File: config.mk
export PLATFORM = asap7
export DESIGN_NAME = speed_tick_gen
export DESIGN_NICKNAME = d
export VERILOG_FILES = /design/src/rtl/speed_tick_gen.sv
export SDC_FILE = /design/constraint.sdc
export NUM_CORES = 1
export LEC_CHECK = 0
export ABC_AREA = 1
export BUFFER_PORTS_ARGS = -buffer_cell BUFx2_ASAP7_75t_R
export CAP_MARGIN = 30
export CORE_MARGIN = 1
export CORE_UTILIZATION = 40
export CORNER = TC
export DETAILED_ROUTE_END_ITERATION = 8
export PLACE_DENSITY = 0.61
export SLEW_MARGIN = 25
export SYNTH_ARGS = -nofsm -noshare
export SYNTH_HDL_FRONTEND = slang
export SYNTH_SLANG_ARGS = --single-unit
File: constraint.sdc
# times in ps, capacitances in fF
create_clock -name clk -period 1560 [get_ports clk]
set_input_delay 156 -clock clk [delete_from_list [all_inputs] [get_ports clk]]
set_output_delay 156 -clock clk [all_outputs]
set_load 5 [all_outputs]
File: src/rtl/speed_tick_gen.sv
// Multi-channel level-scaled timebase: each channel divides clk by a period that
// shrinks with game level and emits a one-cycle tick plus a 50% square output.

module speed_tick_lane #(
    parameter int DIV_W   = 20,
    parameter int LEVEL_W = 4
) (
    input  logic               clk,
    input  logic               reset_n,
    input  logic [LEVEL_W-1:0] lvl_i,       // already clamped to MAX_LEVEL
    input  logic [DIV_W-1:0]   base_i,
    input  logic               pause_i,
    input  logic               sync_clr_i,
    output logic               tick_o,
    output logic               sq_o
);
    localparam int PW = DIV_W + 3;

    // P = B - (B >> 3) * L, floored at 2 for an enabled channel. A result that
    // does not fit back into DIV_W bits can only be a wrap below zero, so it
    // takes the same floor.
    function automatic logic [DIV_W-1:0] period(input logic [DIV_W-1:0] b,
                                                input logic [LEVEL_W-1:0] l);
        logic [PW-1:0] p;
        p = PW'(b) - PW'(b >> 3) * PW'(l);
        if (b != '0 && (p < PW'(2) || p[PW-1:DIV_W] != '0))
            p = PW'(2);
        return p[DIV_W-1:0];
    endfunction

    logic [DIV_W-1:0]   cnt_q, cnt_d;
    logic               tick_q, tick_d;
    logic               sq_q, sq_d;
    logic [LEVEL_W-1:0] lvl_q, lvl_d;       // level in force for the current period
    logic               en_q, en_d;         // channel was enabled last cycle
    logic               en;
    logic [DIV_W-1:0]   rld_now, rld_rst;

    assign en      = (base_i != '0);
    assign rld_now = period(base_i, lvl_i) - DIV_W'(1);
    assign rld_rst = period(base_i, '0) - DIV_W'(1);

    // Next-state: reset > sync_clr > pause > disable > enable edge > count/reload.
    always_comb begin
        cnt_d  = cnt_q;
        tick_d = 1'b0;
        sq_d   = sq_q;
        lvl_d  = lvl_q;
        en_d   = en_q;
        if (!reset_n) begin
            cnt_d = en ? rld_rst : '0;
            sq_d  = 1'b0;
            lvl_d = '0;
            en_d  = en;
        end else if (sync_clr_i) begin
            en_d = en;
            if (en) begin
                cnt_d = rld_now;
                sq_d  = 1'b0;
            end else begin
                cnt_d = '0;
            end
        end else if (pause_i) begin
            // everything holds; tick already defaulted low
        end else if (!en) begin
            cnt_d = '0;
            en_d  = 1'b0;
        end else if (!en_q) begin
            // freshly enabled: start a full period instead of firing on cnt == 0
            cnt_d = rld_now;
            en_d  = 1'b1;
        end else if (cnt_q == '0) begin
            tick_d = 1'b1;
            sq_d   = ~sq_q;
            cnt_d  = rld_now;
            lvl_d  = lvl_i;
        end else begin
            cnt_d = cnt_q - DIV_W'(1);
        end
    end

    // State registers; reset is folded into the next-state logic (synchronous).
    always_ff @(posedge clk) begin
        cnt_q  <= cnt_d;
        tick_q <= tick_d;
        sq_q   <= sq_d;
        lvl_q  <= lvl_d;
        en_q   <= en_d;
    end

    assign tick_o = tick_q;
    assign sq_o   = sq_q;
endmodule

module speed_tick_gen #(
    parameter int NUM_CH    = 4,
    parameter int DIV_W     = 20,
    parameter int LEVEL_W   = 4,
    parameter int MAX_LEVEL = 5
) (
    input  logic                    clk,
    input  logic                    reset_n,
    input  logic [LEVEL_W-1:0]      level,
    input  logic [NUM_CH*DIV_W-1:0] base_div,
    input  logic                    pause,
    input  logic                    sync_clr,
    output logic [NUM_CH-1:0]       tick,
    output logic [NUM_CH-1:0]       sq
);
    logic [LEVEL_W-1:0] lvl_c;

    // One shared clamp; every channel samples it at its own reload.
    always_comb begin
        lvl_c = level;
        if (level > LEVEL_W'(MAX_LEVEL))
            lvl_c = LEVEL_W'(MAX_LEVEL);
    end

    for (genvar c = 0; c < NUM_CH; c++) begin : g_ch
        speed_tick_lane #(
            .DIV_W   (DIV_W),
            .LEVEL_W (LEVEL_W)
        ) u_lane (
            .clk        (clk),
            .reset_n    (reset_n),
            .lvl_i      (lvl_c),
            .base_i     (base_div[c*DIV_W +: DIV_W]),
            .pause_i    (pause),
            .sync_clr_i (sync_clr),
            .tick_o     (tick[c]),
            .sq_o       (sq[c])
        );
    end
endmodule
File: asap7_excerpts/config.mk
# Excerpt of asap7/config.mk
# A value set with ?= is a default, which the design's own settings replace.
export DONT_USE_CELLS          = *x1p*_ASAP7* *xp*_ASAP7*
export DONT_USE_CELLS          += SDF* ICG*
export PLACE_DENSITY ?= 0.60
export MIN_ROUTING_LAYER       ?= M2
export MIN_CLK_ROUTING_LAYER   ?= M4
export MAX_ROUTING_LAYER       ?= M7
File: asap7_excerpts/tech.lef
# Excerpt of asap7/lef/asap7_tech_1x_201209.lef
LAYER M2
  TYPE ROUTING ;
  DIRECTION HORIZONTAL ;
  WIDTH 0.018 ;
  PITCH 0.045 0.036 ;
END M2
LAYER M3
  TYPE ROUTING ;
  DIRECTION VERTICAL ;
  PITCH 0.036 ;
  WIDTH 0.018 ;
END M3
LAYER M4
  TYPE ROUTING ;
  DIRECTION HORIZONTAL ;
  PITCH 0.048 ;
  WIDTH 0.024 ;
END M4
LAYER M5
  TYPE ROUTING ;
  DIRECTION VERTICAL ;
  PITCH 0.048 ;
  WIDTH 0.024 ;
END M5
LAYER M6
  TYPE ROUTING ;
  DIRECTION HORIZONTAL ;
  PITCH 0.064 ;
  WIDTH 0.032 ;
END M6
LAYER M7
  TYPE ROUTING ;
  DIRECTION VERTICAL ;
  PITCH 0.064 ;
  WIDTH 0.032 ;
  TYPE ROUTING ;
  DIRECTION VERTICAL ;
END M7
# Excerpt of asap7/lef/asap7sc7p5t_28_R_1x_220121a.lef
SITE asap7sc7p5t
  CLASS CORE ;
  SIZE 0.054 BY 0.270 ;
END asap7sc7p5t
File: asap7_excerpts/setRC.tcl
# Excerpt of asap7/setRC.tcl
# Resistance in kohm and capacitance in fF, per um of wire. Final timing uses extracted values instead.
set_layer_rc -layer M2 -resistance 4.62311E-02 -capacitance 1.84542E-01
set_layer_rc -layer M3 -resistance 3.63251E-02 -capacitance 1.53955E-01
set_layer_rc -layer M4 -resistance 2.03083E-02 -capacitance 1.89434E-01
set_layer_rc -layer M5 -resistance 1.93005E-02 -capacitance 1.71593E-01
set_layer_rc -layer M6 -resistance 1.18619E-02 -capacitance 1.76146E-01
set_layer_rc -layer M7 -resistance 1.25311E-02 -capacitance 1.47030E-01
set_wire_rc -signal -resistance 3.23151E-02 -capacitance 1.73323E-01
set_wire_rc -clock -resistance 5.13971E-02 -capacitance 1.44549E-01
File: asap7_excerpts/cells.lib
/* Parts of the Liberty data used for synthesis and timing (excerpt, values as in the source). It
   holds, for a selection of cell families, the type with the most instances after synthesis (run
   1). Some cells of the worst setup path after synthesis (run 1) are included. Some of that path's
   arcs have their delay table, in full. Where several tables fit an arc's edges, the slowest sets
   its delay; tables that set no delay on this path are left out. All files have the units and
   conditions of the first. Everything else is left out. */
/* asap7/lib/NLDM/asap7sc7p5t_INVBUF_RVT_TT_nldm_220122.lib.gz */
library (asap7sc7p5t_INVBUF_RVT_TT_nldm_211120) {
  delay_model : table_lookup;
  capacitive_load_unit (1,ff);
  leakage_power_unit : "1pW";
  time_unit : "1ps";
  voltage_unit : "1V";
  nom_temperature : 25;
  nom_voltage : 0.7;
  operating_conditions (PVT_0P7V_25C) {
    process : 1;
    temperature : 25;
    voltage : 0.7;
  }
  cell (INVx1_ASAP7_75t_R) {
    area : 0.04374;
    leakage_power () {
      value : 51.1588;
    }
    pin (Y) {
      direction : output;
      function : "!A";
    }
    pin (A) {
      direction : input;
      capacitance : 0.619928;
      rise_capacitance : 0.619928;
      fall_capacitance : 0.619647;
    }
  }
}
/* asap7/lib/NLDM/asap7sc7p5t_OA_RVT_TT_nldm_211120.lib.gz */
library (asap7sc7p5t_OA_RVT_TT_nldm_211120) {
  lu_table_template (delay_template_7x7_x1) {
    variable_1 : input_net_transition;
    variable_2 : total_output_net_capacitance;
  }
  cell (OAI21x1_ASAP7_75t_R) {
    area : 0.11664;
    pin (Y) {
      direction : output;
      function : "(!A1 * !A2) + (!B)";
      timing () {
        related_pin : "B";
        timing_sense : negative_unate;
        timing_type : combinational;
        when : "(!A1 * A2)";
        cell_fall (delay_template_7x7_x1) {
          index_1 ("5, 10, 20, 40, 80, 160, 320");
          index_2 ("0.72, 1.44, 2.88, 5.76, 11.52, 23.04, 46.08");
          values ( \
            "8.22744, 10.3949, 14.5718, 22.8155, 39.2879, 71.8663, 137.19", \
            "9.81541, 11.8825, 16.1018, 24.424, 40.7615, 73.4679, 138.733", \
            "12.418, 15.0063, 19.373, 27.5656, 44.0847, 76.5652, 142.019", \
            "15.9785, 19.4435, 25.0625, 34.3845, 50.7779, 83.1818, 148.368", \
            "20.6534, 25.3402, 32.9824, 45.1841, 64.108, 96.8758, 162.109", \
            "26.772, 32.9743, 43.1117, 59.5788, 85.2036, 123.983, 189.428", \
            "34.6669, 42.8067, 56.4126, 78.2367, 112.787, 164.733, 242.815" \
          );
        }
      }
    }
    pin (A1) {
      direction : input;
      capacitance : 1.1124;
      rise_capacitance : 1.1124;
      fall_capacitance : 1.09705;
    }
    pin (A2) {
      direction : input;
      capacitance : 0.952497;
      rise_capacitance : 0.952497;
      fall_capacitance : 0.952422;
    }
    pin (B) {
      direction : input;
      capacitance : 1.25069;
      rise_capacitance : 1.24855;
      fall_capacitance : 1.25069;
    }
  }
}
/* asap7/lib/NLDM/asap7sc7p5t_SIMPLE_RVT_TT_nldm_211120.lib.gz */
library (asap7sc7p5t_SIMPLE_RVT_TT_nldm_211120) {
  lu_table_template (delay_template_7x7_x1) {
    variable_1 : input_net_transition;
    variable_2 : total_output_net_capacitance;
  }
  cell (AND2x2_ASAP7_75t_R) {
    area : 0.08748;
    leakage_power () {
      value : 149.786;
    }
    pin (Y) {
      direction : output;
      function : "(A * B)";
    }
    pin (A) {
      direction : input;
      capacitance : 0.483326;
      rise_capacitance : 0.483326;
      fall_capacitance : 0.470103;
    }
    pin (B) {
      direction : input;
      capacitance : 0.526322;
      rise_capacitance : 0.526025;
      fall_capacitance : 0.526322;
    }
  }
  cell (FAx1_ASAP7_75t_R) {
    area : 0.20412;
    pin (CON) {
      direction : output;
      function : "(!A * !B) + (!A * !CI) + (!B * !CI)";
    }
    pin (SN) {
      direction : output;
      function : "(A * B * !CI) + (A * !B * CI) + (!A * B * CI) + (!A * !B * !CI)";
      timing () {
        related_pin : "CON";
        timing_sense : negative_unate;
        timing_type : combinational_fall;
        when : "(A * B * !CI)";
        cell_fall (delay_template_7x7_x1) {
          index_1 ("5, 10, 20, 40, 80, 160, 320");
          index_2 ("0.72, 1.44, 2.88, 5.76, 11.52, 23.04, 46.08");
          values ( \
            "9.12427, 12.398, 18.7909, 31.5272, 56.9556, 107.771, 209.391", \
            "10.8285, 14.1095, 20.6066, 33.3658, 58.81, 109.612, 211.192", \
            "14.0135, 17.6039, 24.0146, 36.8151, 62.3052, 113.18, 214.715", \
            "18.2866, 23.1746, 31.0126, 44.0089, 69.345, 120.212, 221.661", \
            "23.8213, 30.5483, 41.0534, 57.5739, 83.5708, 133.98, 235.823", \
            "30.8099, 39.9598, 54.6252, 76.8691, 110.184, 161.981, 263.522", \
            "39.1439, 51.6344, 71.6335, 102.424, 148.252, 215.907, 320.89" \
          );
        }
      }
    }
    pin (A) {
      direction : input;
      capacitance : 1.82696;
      rise_capacitance : 1.82329;
      fall_capacitance : 1.82696;
    }
    pin (B) {
      direction : input;
      capacitance : 1.99671;
      rise_capacitance : 1.99586;
      fall_capacitance : 1.99671;
    }
    pin (CI) {
      direction : input;
      capacitance : 1.49446;
      rise_capacitance : 1.4923;
      fall_capacitance : 1.49446;
    }
  }
  cell (NAND2x1_ASAP7_75t_R) {
    area : 0.08748;
    leakage_power () {
      value : 91.2355;
    }
    pin (Y) {
      direction : output;
      function : "(!A) + (!B)";
    }
    pin (A) {
      direction : input;
      capacitance : 0.990183;
      rise_capacitance : 0.990183;
      fall_capacitance : 0.953971;
    }
    pin (B) {
      direction : input;
      capacitance : 0.990331;
      rise_capacitance : 0.988843;
      fall_capacitance : 0.990331;
    }
  }
}
Yosys cells after proc, flatten, opt, wreduce, memory -nomap -nowiden
Cells that the tools add are included.
Widths: inputs -> output; s select.
{"block": "totals", "output_inout_bits": 8, "input_bits": 88, "reg_bits": 92, "wordCells": 185}
{"block": "classes", "bitwise_logic": 13, "n_reduce_logical": 40, "magnitude_cmp": 9, "n_mux": 85, "multipliers": 4, "eq_ne": 2, "n_addsub": 16}
{"op": "$mux 20", "count": 40}
{"op": "$sub 20x1->20 const B", "count": 12}
{"op": "$lt 23x2->1 const B", "count": 4}
{"op": "$sub 20x21->22", "count": 4}
{"op": "$mul 17x4->21", "count": 4}
{"op": "$logic_not 20->1", "count": 4}
{"op": "$lt 20x2->1 const B", "count": 4}
{"op": "$reduce_bool 20->1", "count": 4}
{"op": "$mux 1", "count": 44}
{"op": "$reduce_or 5->1", "count": 4}
{"op": "$reduce_and 4->1", "count": 4}
{"op": "$reduce_bool 2->1", "count": 8}
{"op": "$not 1->1", "count": 13}
{"op": "$reduce_bool 3->1", "count": 4}
{"op": "$logic_and 1x1->1", "count": 8}
{"op": "$gt 4x3->1 const B", "count": 1}
{"op": "$logic_or 1x1->1", "count": 4}
{"op": "$mux 4", "count": 1}
{"op": "$ne 3x2->1 const B", "count": 1}
{"op": "$ne 2x1->1 const B", "count": 1}

Logic depth before layout (Yosys ltp)
Gate-level depths: netlist (run 1).
{"block": "depth", "word_depth": 15, "depth_mapped": 27, "ltp_nobuf": 26}

Hierarchy
Synthesis (run 1) repeated with hierarchy kept, for this count alone.
{"block": "unflattened", "hier_cells": 3380, "area_unflattened_um2": 360.111}
{"module": "speed_tick_lane (g_ch[1].u_lane ...)", "area_per_inst_um2": 87.815, "cells_per_inst": 826, "seq_area_each_um2": 6.707, "instances": 2}
{"module": "speed_tick_lane (g_ch[3].u_lane)", "area_per_inst_um2": 91.985, "cells_per_inst": 866, "seq_area_each_um2": 6.707, "instances": 1}
{"module": "speed_tick_lane (g_ch[0].u_lane)", "area_per_inst_um2": 91.781, "cells_per_inst": 855, "seq_area_each_um2": 6.707, "instances": 1}
{"module": "speed_tick_gen", "area_per_inst_um2": 0.714, "cells_per_inst": 7, "seq_area_each_um2": 0.000, "instances": 1}

Worst setup path after synthesis (run 1)
No wires, ideal clock.
{"block": "synth_timing", "kind": "input to register", "start": "input level[1]", "end": "register g_ch[3].u_lane.cnt_q[18]", "n_path_buf": 4, "t_required_ps": 1539.4, "setup_time_ps": 20.6, "cell_stages": 25, "slack_ps": 738.3, "t_arrival_ps": 801.2, "cell_sequence": "BUFx6f > NAND2x2 > NAND2x2 > BUFx6f > BUFx2 > BUFx2 > AND3x1 > FAx1 > FAx1 > FAx1 > INVx1 > AND3x1 > INVx1 > AOI21x1 > OAI21x1 > NOR2x2 > NAND3x2 > NOR2x2 > INVx2 > NOR2x2 > NAND2x2 > NOR2x2 > AND2x2 > OAI21x1 > AOI21x1"}
{"block": "synth_between", "elab_chain_cells": 15, "word_cells_on_any_way": 17, "cone_classes": "2 x add/sub; 1 x mul; 2 x order compare; 9 x mux; 3 x reduce/logical"}
{"item": "from (decl)", "line": "103", "source": "input logic [LEVEL_W-1:0] level,"}
{"item": "$gt 4x3->1", "line": "115", "source": "if (level > LEVEL_W'(MAX_LEVEL))"}
{"item": "$mux 4 (*)", "line": "115"}
{"item": "$mul 17x4->21 (*)", "line": "25", "source": "p = PW'(b) - PW'(b >> 3) * PW'(l);"}
{"item": "$sub 20x21->22 (*)", "line": "25"}
{"item": "$lt 23x2->1 / $reduce_bool 3->1 (equally long branches)", "line": "26", "source": "if (b != '0 && (p < PW'(2) || p[PW-1:DIV_W] != '0))"}
{"item": "$logic_or 1x1->1", "line": "26"}
{"item": "$logic_and 1x1->1", "line": "26"}
{"item": "$mux 20 (*)", "line": "26"}
{"item": "$sub 20x1->20 (*)", "line": "40", "source": "assign rld_now = period(base_i, lvl_i) - DIV_W'(1);"}
{"item": "$mux 20", "line": "72", "source": "end else if (cnt_q == '0) begin"}
{"item": "$mux 20", "line": "68", "source": "end else if (!en_q) begin"}
{"item": "$mux 20", "line": "65", "source": "end else if (!en) begin"}
{"item": "$mux 20", "line": "63", "source": "end else if (pause_i) begin"}
{"item": "$mux 20 (*)", "line": "55", "source": "end else if (sync_clr_i) begin"}
{"item": "$mux 20 (*)", "line": "50", "source": "if (!reset_n) begin"}
{"item": "to (signal assigned)", "line": "84", "source": "cnt_q <= cnt_d;"}
{"item": "to (decl)", "line": "31", "source": "logic [DIV_W-1:0] cnt_q, cnt_d;"}
Mark *: on every way between the ends. The rest lies on a longest branch, timed or not. The select of a mux whose other input is x is not followed.
A chain may end at the register's enable or synchronous reset.

Worst setup path in the final report (run 1)
{"block": "layout_timing", "start": "input level[3]", "end": "register g_ch[0].u_lane.cnt_q[18]"}
{"block": "layout_between", "elab_chain_cells": 15, "word_cells_on_any_way": 17, "cone_classes": "2 x add/sub; 1 x mul; 2 x order compare; 9 x mux; 3 x reduce/logical"}
{"item": "$gt 4x3->1", "line": "115"}
{"item": "$mux 4 (*)", "line": "115"}
{"item": "$mul 17x4->21 (*)", "line": "25"}
{"item": "$sub 20x21->22 (*)", "line": "25"}
{"item": "$lt 23x2->1 / $reduce_bool 3->1 (equally long branches)", "line": "26"}
{"item": "$logic_or 1x1->1", "line": "26"}
{"item": "$logic_and 1x1->1", "line": "26"}
{"item": "$mux 20 (*)", "line": "26"}
{"item": "$sub 20x1->20 (*)", "line": "40"}
{"item": "$mux 20", "line": "72"}
{"item": "$mux 20", "line": "68"}
{"item": "$mux 20", "line": "65"}
{"item": "$mux 20", "line": "63"}
{"item": "$mux 20 (*)", "line": "55"}
{"item": "$mux 20 (*)", "line": "50"}
{"item": "to (signal assigned)", "line": "84"}
{"item": "to (decl)", "line": "31"}
Marked as above.

The excerpt's cells in the synthesized netlist (run 1)
{"cell_type": "INVx1", "count": 377, "area_um2": 16.490}
{"cell_type": "AND2x2", "count": 254, "area_um2": 22.220}
{"cell_type": "NAND2x1", "count": 245, "area_um2": 21.433}
{"cell_type": "OAI21x1", "count": 169, "area_um2": 19.712}
{"cell_type": "FAx1", "count": 68, "area_um2": 13.880}
{"cell_type": "types not in the excerpt (35)", "count": 1548, "area_um2": 192.660}
{"cell_type": "total", "count": 2661, "area_um2": 286.395}

Worst setup path after synthesis (run 1), arc by arc
No wires, ideal clock.
{"block": "synth_path_start", "kind": "input to register", "port_arrival_ps": 156.0}
{"cell_type": "BUFx6f", "arc": "A -> Y", "edges": "rise -> rise", "input_slew_ps": 0.0, "output_load_fF": 9.67, "arc_delay_ps": 18.3}
{"cell_type": "NAND2x2", "arc": "A -> Y", "edges": "rise -> fall", "input_slew_ps": 18.4, "output_load_fF": 6.30, "arc_delay_ps": 17.9}
{"cell_type": "NAND2x2", "arc": "A -> Y", "edges": "fall -> rise", "input_slew_ps": 23.9, "output_load_fF": 2.19, "arc_delay_ps": 18.4}
{"cell_type": "BUFx6f", "arc": "A -> Y", "edges": "rise -> rise", "input_slew_ps": 22.9, "output_load_fF": 8.26, "arc_delay_ps": 24.7}
{"cell_type": "BUFx2", "arc": "A -> Y", "edges": "rise -> rise", "input_slew_ps": 16.6, "output_load_fF": 6.89, "arc_delay_ps": 32.7}
{"cell_type": "BUFx2", "arc": "A -> Y", "edges": "rise -> rise", "input_slew_ps": 33.8, "output_load_fF": 9.07, "arc_delay_ps": 42.0}
{"cell_type": "AND3x1", "arc": "A -> Y", "edges": "rise -> rise", "input_slew_ps": 43.4, "output_load_fF": 1.49, "arc_delay_ps": 35.6}
{"cell_type": "FAx1", "arc": "CI -> SN", "edges": "rise -> rise", "input_slew_ps": 20.1, "output_load_fF": 2.45, "arc_delay_ps": 69.7}
{"cell_type": "FAx1", "arc": "CI -> CON", "edges": "rise -> fall", "input_slew_ps": 78.8, "output_load_fF": 3.02, "arc_delay_ps": 50.6}
{"cell_type": "FAx1", "arc": "CI -> CON", "edges": "fall -> rise", "input_slew_ps": 62.2, "output_load_fF": 2.17, "arc_delay_ps": 48.2}
{"cell_type": "FAx1", "arc": "CON -> SN", "edges": "rise -> fall", "input_slew_ps": 66.3, "output_load_fF": 0.62, "arc_delay_ps": 21.1}
{"cell_type": "INVx1", "arc": "A -> Y", "edges": "fall -> rise", "input_slew_ps": 36.1, "output_load_fF": 1.12, "arc_delay_ps": 17.5}
{"cell_type": "[2 not listed]"}
{"cell_type": "AOI21x1", "arc": "B -> Y", "edges": "fall -> rise", "input_slew_ps": 24.3, "output_load_fF": 2.84, "arc_delay_ps": 24.8}
{"cell_type": "OAI21x1", "arc": "B -> Y", "edges": "rise -> fall", "input_slew_ps": 33.6, "output_load_fF": 2.96, "arc_delay_ps": 23.5}
{"cell_type": "NOR2x2", "arc": "B -> Y", "edges": "fall -> rise", "input_slew_ps": 28.3, "output_load_fF": 4.08, "arc_delay_ps": 20.6}
{"cell_type": "NAND3x2", "arc": "B -> Y", "edges": "rise -> fall", "input_slew_ps": 26.5, "output_load_fF": 5.23, "arc_delay_ps": 19.2}
{"cell_type": "NOR2x2", "arc": "B -> Y", "edges": "fall -> rise", "input_slew_ps": 23.9, "output_load_fF": 3.02, "arc_delay_ps": 17.2}
{"cell_type": "INVx2", "arc": "A -> Y", "edges": "rise -> fall", "input_slew_ps": 21.3, "output_load_fF": 1.93, "arc_delay_ps": 11.0}
{"cell_type": "NOR2x2", "arc": "A -> Y", "edges": "fall -> rise", "input_slew_ps": 11.5, "output_load_fF": 2.88, "arc_delay_ps": 14.3}
{"cell_type": "NAND2x2", "arc": "B -> Y", "edges": "rise -> fall", "input_slew_ps": 19.2, "output_load_fF": 3.23, "arc_delay_ps": 13.6}
{"cell_type": "NOR2x2", "arc": "B -> Y", "edges": "fall -> rise", "input_slew_ps": 16.1, "output_load_fF": 3.55, "arc_delay_ps": 16.1}
{"cell_type": "AND2x2", "arc": "B -> Y", "edges": "rise -> rise", "input_slew_ps": 21.5, "output_load_fF": 1.11, "arc_delay_ps": 23.6}
{"cell_type": "OAI21x1", "arc": "A1 -> Y", "edges": "rise -> fall", "input_slew_ps": 10.7, "output_load_fF": 0.96, "arc_delay_ps": 9.6}
{"cell_type": "AOI21x1", "arc": "A2 -> Y", "edges": "fall -> rise", "input_slew_ps": 14.9, "output_load_fF": 0.56, "arc_delay_ps": 12.2}
{"block": "synth_capture", "t_arrival_ps": 801.2, "t_required_ps": 1539.4, "slack_ps": 738.3}

==> flow_summary.toml, run 1 <==
[floorplanning]
core_um2 = 707
num_rows = 98
die_w_um = 28.8
ios = 96
die_area_um2 = 827
start_util = 0.405
die_h_um = 28.8

[sta]
post-route-period-util = 0.573
setup_viol = 0
post-route-min-period_ps = 894
slew_headroom = 0.318
worstMarginPinSlew_ps = 218
finalSetupTns_ps = 0
hold_viol_final = 0
fmax_mhz = 1120
fin_worst_skew_ps = 5.01
rsz0062_at_grt = "false"
maxSlewViolCount = 0

[yosys]
ys_top_cells_by_area = "XOR2x2 13%, DFFHQNx1 9.4%, AOI21x1 8.1%"
synth_area_um2 = 286
syn_inst = 2661
seq_area_frac_synth = 0.0937
syn_area_per_cell_um2 = 0.108
synth_commonest_cells = "377 x INVx1, 254 x AND2x2, 245 x NAND2x1"
synth.distinct_cells = 40
async_flop_share = 0
ys.flop_type = "DFFHQNx1"
synth.most_common_cell = "INVx1"
ys_seq_elements = 92
synth_top_area_frac = 0.126
syn_nets = 2817
synth_simple_gate_area_frac = 0.321
synth_compound_area_frac = 0.294
synth_xor_area_frac = 0.158
synth_comb_area_leader = "simple AND/OR/NAND/NOR gates"
ys_warn_count = 1
synth_area_leader_cell = "XOR2x2"
synthAdderAreaFrac = 0.0508

[critical_path]
cp_data_required_time_ps = 1606
rr_endpoint = "g_ch[2].u_lane.cnt_q[6]"
endpoint_kind = "flip-flop"
r2r_cells = 19
critPathKind = "in2reg"
worstPathMaxFanout = 52
r2r-start = "g_ch[2].u_lane.cnt_q[0]"
reg2reg_slack_ps = 871
startpoint_type = "primary input"
arrival_ps = 939
endpoint = "g_ch[0].u_lane.cnt_q[18]"
setup.worst_path.start = "level[3]"

[routing]
wl_per_cell_um = 2.15
dr_total_vias = 21466
drt-initial-drc-count = 247
drtAntennaViolNets = 0
first_pass_iters = 5
viasPerCell = 7.29
totalWireLength_um = 6330
drc = 0

[global_routing]
grt_pass1_vias = 20189
grt_pass1_wl_um = 10100
grt_max_degree = 62
grt_usage = 0.0921
grt_overflow = 0

[pwr]
power.density_nw_per_um2 = 2380
p_leak_nw = 215
total_power_uw = 709
vdd_ir_drop_max_mv = 0.661

[placed_design]
dp.cells = 2927
placement.io_buffers = 95
place_congestion = 0.584
dp_hpwl_um = 5260

[clock_tree]
insertion_delay_ps = 61
h-tree-depth = 3
clockBufferDepth = 2
cts_tree = "built"
path_clk_slew_ps = 20
postCtsSetupBuffers = 0
cts_root_buf = "BUFx8"
numCtsBuffers = 9
cts_resized = 0
cts_hold_buffers = 0
cts.sinks = 92

[hold_path]
hp-class = "reg2reg"

[cells_and_area]
diodes = 0
area_growth_pct = 4.16
fillers = 3781
drive_above_1_share = 0.300
finalNonFillerCells = 2943
layout.nets = 2848

[run]
max_cap_viol_count = 0

[outcome]
status = "finished, final reports clean"
how the worst min path moves through the flow:
stage,depth (start not counted),end,from
3_5_place_dp,1,g_ch[3].u_lane.cnt_q[14],g_ch[3].u_lane.cnt_q[14]
4_1_cts,1,g_ch[3].u_lane.cnt_q[14],g_ch[3].u_lane.cnt_q[14]
2_1_floorplan,1,g_ch[3].u_lane.cnt_q[14],g_ch[3].u_lane.cnt_q[14]
5_1_grt,1,g_ch[3].u_lane.cnt_q[14],g_ch[3].u_lane.cnt_q[14]
6_report,1,g_ch[3].u_lane.cnt_q[14],g_ch[3].u_lane.cnt_q[14]
3_3_place_gp,1,g_ch[3].u_lane.cnt_q[14],g_ch[3].u_lane.cnt_q[14]
logic make-up after synthesis:
kind of cell | Yosys count
simple gates | 975
compound gates | 767
buf+inv | 472
xor+xnor | 282
flops | 92
fa+ha+maj | 73
layout make-up:
type | instances | area (µm²) | area share
multi-input combinational | 2097 | 236 | 0.791
sequential | 92 | 26.8 | 0.0899
inverter | 388 | 17.2 | 0.0576
timing repair buffer | 104 | 8.18 | 0.0274
tap | 246 | 7.17 | 0.0240
clock buffer | 10 | 1.69 | 0.00567
clock inverter | 6 | 1.22 | 0.00411
metrics by stage:
| step | setup WS (ps) | utilization | hold slack [ps] | cell area (µm²) |
|---|---|---|---|---|
| global route | 635 | 0.422 | 57.2 | 298 |
| global placement | 625 | 0.417 | 53.3 | 295 |
| finish | 666 | 0.422 | 53.4 | 298 |
| detailed placement | 606 | 0.418 | 53.3 | 295 |
| CTS | 676 | 0.422 | 53.7 | 298 |
| floorplan | 738 | - | 51.9 | 286 |
critical path, stage by stage:
cell and delay [ps]:
BUFx2 25, NOR2x1 37, NAND2x2 35, BUFx3 67, INVx2 112, OR3x1 62, NAND2x1 21, FAx1 68
XOR2x2 53, AND2x2 24, AND2x2 23, INVx1 10, OAI21x1 18, XNOR2x2 42, INVx1 16, NOR2x1 14
NAND2x1 14, NOR2x1 19, NAND3x1 29, NOR2x1 18, OAI22x1 15, NAND2x1 13, AOI21x1 13
routing by layer:
layer	up-vias	track usage	routed length, µm
M1	8577	-	-
M2	11911	0.226	2640
M3	893	0.190	3150
M4	83	0.0140	427
M5	2	0.0146	114
M6	0	0	0
M7	-	0	0
registers in the layout, summed over array words and instances, names as in the netlist:
signal,flops
g_ch.u_lane.tick_o,4
g_ch.u_lane.sq_o,4
g_ch.u_lane.cnt_q,80
g_ch.u_lane.en_q,4
layout by cell type (no fill, tap or decap), types with 10 or more instances in the layout:
master    netlist  routed
OA21x2         96      96
AND3x1         54      54
NOR2x2         13      13
OAI21x1       169     169
NAND2x2        16      16
XNOR2x2        53      53
AOI21x1       199     199
AO22x1         53      53
INVx2          10      13
AND5x1         10      10
BUFx2          77      95
AO21x1        208     208
DFFHQNx1       92      92
AND2x2        254     254
FAx1           68      68
AND4x1         14      14
NOR3x1         17      17
OR3x1          80      80
NAND3x1        36      36
AOI22x1        22      22
NOR2x1        220     220
XOR2x2        225     225
NAND2x1       245     245
INVx1         377     374
power breakdown:
part	switching (mW)	internal (mW)
logic	0.300	0.247
clock network	0.0306	0.0235
registers	0.0150	0.0922
(Power assumes the default switching activity.)
==> inputs of run 2 (changes only) <==
--- a/config.mk
+++ b/config.mk
@@ -5,14 +5,14 @@
 export SDC_FILE = /design/constraint.sdc
 export NUM_CORES = 1
 export LEC_CHECK = 0
-export ABC_AREA = 1
+export ABC_AREA = 0
 export BUFFER_PORTS_ARGS = -buffer_cell BUFx2_ASAP7_75t_R
 export CAP_MARGIN = 30
 export CORE_MARGIN = 1
 export CORE_UTILIZATION = 40
 export CORNER = TC
 export DETAILED_ROUTE_END_ITERATION = 8
-export PLACE_DENSITY = 0.61
+export PLACE_DENSITY = 0.63
 export SLEW_MARGIN = 25
 export SYNTH_ARGS = -nofsm -noshare
 export SYNTH_HDL_FRONTEND = slang
==> constraint.sdc (replaced) <==
# times in ps, capacitances in fF
create_clock -name clk -period 820 [get_ports clk]
set_input_delay 82 -clock clk [delete_from_list [all_inputs] [get_ports clk]]
set_output_delay 82 -clock clk [all_outputs]
set_load 5 [all_outputs]
==> run 2 against run 1 <==
Sequential share of layout area is 0.24 points higher. Non-clock buffer count is 44 higher. Synthesized area is 2.8% lower. Largest cell class unchanged.
==> flow_summary.toml, run 2 <==
[outcome]
status = "finished, final reports clean"

[clock_tree]
cts_hold_buffers = 0
cts_root_buf = "BUFx8"
path_clk_slew_ps = 18
cts.sinks = 92
postCtsSetupBuffers = 0
h-tree-depth = 3
clockBufferDepth = 2
cts_tree = "built"
insertion_delay_ps = 58
cts_resized = 0
numCtsBuffers = 9

[run]
max_cap_viol_count = 0

[yosys]
ys_warn_count = 1
synth.distinct_cells = 48
synth_area_leader_cell = "XNOR2x2"
syn_area_per_cell_um2 = 0.115
synth_commonest_cells = "237 x XNOR2x2, 208 x AO21x1, 207 x AND2x2"
synth_top_area_frac = 0.137
ys_seq_elements = 92
seq_area_frac_synth = 0.0964
syn_nets = 2569
synth.most_common_cell = "XNOR2x2"
ys_top_cells_by_area = "XNOR2x2 14%, DFFHQNx1 9.6%, XOR2x2 6.9%"
syn_inst = 2413
ys.flop_type = "DFFHQNx1"
synth_area_um2 = 278
async_flop_share = 0

[cells_and_area]
seq_area_um2 = 26.8
final_common_cell = "XNOR2x2"
fillers = 3405
top_register = "g_ch.u_lane.cnt_q"
diodes = 0
drive_above_1_share = 0.447
multi_input_area_um2 = 234
most-common-layout-cells = "237 x XNOR2x2, 208 x AO21x1, 206 x AND2x2"
layout.nets = 2594
area_growth_pct = 4.30
largest_register_ffs = 80

[critical_path]
arrival_ps = 825
critPathKind = "in2reg"
startpoint_type = "primary input"
endpoint_kind = "flip-flop"
worstPathMaxFanout = 9
r2r-start = "g_ch[2].u_lane.cnt_q[0]"
setup.worst_path.start = "level[2]"
cp_data_required_time_ps = 872

[floorplanning]
start_util = 0.403
ios = 96
die_area_um2 = 806
core_um2 = 690
num_rows = 97
die_h_um = 28.4
die_w_um = 28.4

[sta]
worstMarginPinSlew_ps = 190
post-route-min-period_ps = 773
slew_headroom = 0.407
setup_slack_ps = 47.4
post-route-period-util = 0.942
maxSlewViolCount = 0
fin_worst_skew_ps = 3.76
hold_viol_final = 0
setup_viol = 0
rsz0062_at_grt = "false"
fmax_mhz = 1290

[global_routing]
grt_overflow = 0
grt_max_degree = 48
grt_pass1_wl_um = 9730
grt_usage = 0.0910
grt_pass1_vias = 19274

[routing]
wl_m3_um = 3090
wl_per_cell_um = 2.30
dr_total_vias = 21425
totalWireLength_um = 6190
drc = 0
viasPerCell = 7.98
wl_m2_um = 2490
m4_length_um = 463
drt-initial-drc-count = 334
first_pass_iters = 4
drtAntennaViolNets = 0

[pwr]
vdd_ir_drop_max_mv = 1.36
p_leak_nw = 218
power.density_nw_per_um2 = 4710
total_power_mw = 1.37

[placed_design]
dp_hpwl_um = 4940
place_congestion = 0.597
placement.io_buffers = 95
dp_slack_ps = -8.85

[hold_path]
hp-class = "reg2reg"
hold_start = "g_ch[3].u_lane.cnt_q[15]"
[run 2: cell types whose count changed in the layout (fill, tap and decap cells not counted), sizes merged, moves of 50 or more]
cell and change:
AO22 -50, MAJ +65, NOR2 -158, XNOR2 +185
AND3 +103, NAND2 -134, XOR2 -109, OAI21 -112
OR2 +71, INV -212, OA211 +54, AOI21 -136
[run 2: through the flow]
step | hold slack (ps) | cell area [µm²] | std cells | TNS (ps) | utilization
2_1_floorplan | 54.6 | 279 | 2413 | 0 | -
6_report | 58.3 | 290 | 2684 | 0 | 0.421
4_1_cts | 58.6 | 290 | 2684 | 0 | 0.421
3_3_place_gp | 56.6 | 288 | 2668 | 0 | 0.417
5_1_grt | 60.4 | 290 | 2684 | 0 | 0.421
3_5_place_dp | 58.5 | 288 | 2670 | -15.4 | 0.417
[run 2: worst paths after layout]
path	endpoint	slack [ps]	cells past startpoint
max reg2reg	g_ch[2].u_lane.cnt_q[17]	197	12
min reg2reg	g_ch[3].u_lane.cnt_q[15]	58	1
max	g_ch[2].u_lane.cnt_q[18]	47	19
min	g_ch[3].u_lane.cnt_q[15]	58	1
[run 2: metal layers]
metal | vias to the layer above | global-route usage
M1 | 8318 | -
M5 | 2 | 0.0161
M6 | 0 | 0
M4 | 83 | 0.0116
M2 | 12086 | 0.223
M3 | 936 | 0.189
M7 | - | 0
[run 2: area by class of cell]
| type | count | share of cell area |
|---|---|---|
| Multi-Input combinational cell | 2008 | 0.806 |
| Sequential cell | 92 | 0.0924 |
| Timing Repair Buffer | 148 | 0.0414 |
| Inverter | 179 | 0.0270 |
| Tap cell | 243 | 0.0244 |
| Clock buffer | 14 | 0.00838 |
[run 2: where the power goes]
part,internal [mW],total (mW),switching [mW]
logic,0.559,1.05,0.492
registers,0.174,0.210,0.0363
clock network,0.0574,0.106,0.0489
total,0.790,1.37,0.577
[run 2: cells by family (layout without fill, tap and decap cells)]
family                   after synthesis  count (layout)  synth area share
AND/OR/NAND/NOR                      883             883             0.293
AO/OA/AOI/OAI                        629             629             0.257
XOR/XNOR                             358             358             0.206
buffers and inverters                313             341            0.0640
adder cells (fa/ha/maj)              138             138            0.0828
flip-flops                            92              92            0.0964
[run 2: critical path: stages]
cell	delay (ps)
BUFx2	28
NOR2x1	45
AND3x1	34
XNOR2x2	39
FAx1	80
FAx1	63
FAx1	32
INVx1	31
AND3x1	29
OA211x2	26
OA31x2	34
AOI21x1	15
XNOR2x2	38
AND3x1	35
AND4x1	39
AND5x1	54
AND5x1	51
XNOR2x2	38
OA21x2	23
==> inputs of run 3 (changes only) <==
--- a/config.mk
+++ b/config.mk
@@ -12,7 +12,8 @@
 export CORE_UTILIZATION = 40
 export CORNER = TC
 export DETAILED_ROUTE_END_ITERATION = 8
-export PLACE_DENSITY = 0.63
+export PLACE_DENSITY = 0.61
+export RECOVER_POWER = 50
 export SLEW_MARGIN = 25
 export SYNTH_ARGS = -nofsm -noshare
 export SYNTH_HDL_FRONTEND = slang
==> constraint.sdc (replaced) <==
# times in ps, capacitances in fF
create_clock -name clk -period 910 [get_ports clk]
set_input_delay 91 -clock clk [delete_from_list [all_inputs] [get_ports clk]]
set_output_delay 91 -clock clk [all_outputs]
set_load 5 [all_outputs]
==> run 3 against run 2 <==
Die area is the same. Via count shrank 0.59%. First-iteration DRC count grew 24%. Critical endpoint is now g_ch[3].u_lane.cnt_q[16]. Core utilization shrank 0.37 points. Total power shrank 9.6%. Sequential share of layout area grew 0.082 points. Largest cell class unchanged.
==> flow_summary.toml, run 3 (same netlist as run 2, synthesis figures left out) <==
[cells_and_area]
top_register = "g_ch.u_lane.cnt_q"
drive_above_1_share = 0.440
layout.nets = 2564
finalNonFillerCells = 2656
diodes = 0
fin_area_um2 = 288
fillers = 3505
fin_util = 0.417
final_common_cell = "XNOR2x2"
largest_register_ffs = 80
area_growth_pct = 3.38
most-common-layout-cells = "237 x XNOR2x2, 208 x AO21x1, 207 x AND2x2"

[global_routing]
grt_max_degree = 48
grt_use_m3 = 0.192
grt_pass1_wl_um = 9720
m2_usage = 0.217
grt_overflow = 0
grt_pass1_vias = 19514
grt.m4_usage = 0.0124
top_usage_layer = "M2"
grt_usage = 0.0911

[critical_path]
worstPathMaxFanout = 27
critPathKind = "in2reg"
rr_endpoint = "g_ch[1].u_lane.cnt_q[0]"
r2r-start = "g_ch[1].u_lane.cnt_q[0]"
arrival_ps = 889
endpoint_kind = "flip-flop"
startpoint_type = "primary input"
reg2reg_slack_ps = 266
r2r_cells = 13
cp_data_required_time_ps = 949

[sta]
maxSlewViolCount = 0
worstMarginPinSlew_ps = 229
slew_headroom = 0.283
setup_slack_ps = 59.8
fmax_mhz = 1180
rsz0062_at_grt = "false"
hold_viol_final = 0
fin_worst_skew_ps = 4.45
post-route-period-util = 0.934
setup_viol = 0
post-route-min-period_ps = 850
hold_ws_ps = 57.2
finalSetupTns_ps = 0

[placed_design]
postPlaceCellArea_um2 = 285
placement.io_buffers = 95
place_congestion = 0.578
dp.cells = 2640
dp_hpwl_um = 4890
dp_slack_ps = 19.9

[floorplanning]
die_w_um = 28.4
start_util = 0.403
ios = 96
die_h_um = 28.4
core_um2 = 690
num_rows = 97
die_area_um2 = 806

[clock_tree]
h-tree-depth = 3
cts.sinks = 92
cts_resized = 0
cts_root_buf = "BUFx8"
clockBufferDepth = 2
path_clk_slew_ps = 19
cts_tree = "built"
insertion_delay_ps = 59
numCtsBuffers = 9
postCtsSetupBuffers = 0
cts_hold_buffers = 0

[hold_path]
hold_start = "g_ch[0].u_lane.cnt_q[12]"
hp-class = "reg2reg"
hold_path_end = "g_ch[0].u_lane.cnt_q[12]"
hold_depth = 1

[run]
max_cap_viol_count = 0

[routing]
drc = 0
first_pass_iters = 4
dr_total_vias = 21299
totalWireLength_um = 6160
viasPerCell = 8.02
drt-initial-drc-count = 413
drtAntennaViolNets = 0
wl_per_cell_um = 2.32

[pwr]
p_leak_nw = 216
total_power_mw = 1.24
vdd_ir_drop_max_mv = 1.39
power.density_nw_per_um2 = 4300

[outcome]
status = "finished, final reports clean"
[run 3: cell count changes in the layout (fill, tap and decap cells not counted), sizes merged]
cell,previous run,this run
INV,179,181
BUF,162,132
[run 3: cell type report]
type                       instances  area (µm²)  area share
clock buffer                      14        2.97      0.0103
clock inverter                     2       0.175    0.000608
inverter                         179        7.84      0.0273
multi-input combinational       2008         234       0.812
sequential                        92        26.8      0.0932
tap                              243        7.09      0.0246
timing repair buffer             118        9.17      0.0319
[run 3: how the worst max path moves through the flow]
| stage | startpoint | end | slack [ps] | cells after the start |
|---|---|---|---|---|
| final | level[3] | g_ch[3].u_lane.cnt_q[16] | 60 | 20 |
| after global routing | level[3] | g_ch[3].u_lane.cnt_q[16] | 38 | 20 |
| after CTS | level[3] | g_ch[3].u_lane.cnt_q[16] | 79 | 20 |
| after detailed placement | level[3] | g_ch[3].u_lane.cnt_q[16] | 20 | 20 |
| after global placement | level[3] | g_ch[3].u_lane.cnt_q[16] | 38 | 20 |
| after floorplan | level[0] | g_ch[3].u_lane.cnt_q[16] | 20 | 23 |
[run 3: worst max-delay path, cell delays in order]
cell and delay [ps]:
BUFx2 30, NOR2x1 28, BUFx2 59, AND3x1 38, XNOR2x2 39, FAx1 83
FAx1 61, FAx1 64, OR2x2 40, OR2x2 24, INVx1 7, AO32x1 25
AO211x2 27, OA211x2 39, AND2x2 29, AND5x1 53, AND5x1 51, XNOR2x2 38
AO21x1 22, AOI22x1 15
[run 3: power by group]
group	switching (mW)	internal, mW	leakage [nW]
sequential	0.0327	0.157	21.0
combinational	0.439	0.494	190
clock	0.0466	0.0678	4.54
[run 3: routing by layer]
layer | share of wire | routed length [µm]
M7 | 0 | 0
M6 | 0 | 0
M5 | 0.025 | 152
M4 | 0.070 | 431
M3 | 0.50 | 3090
M2 | 0.40 | 2480
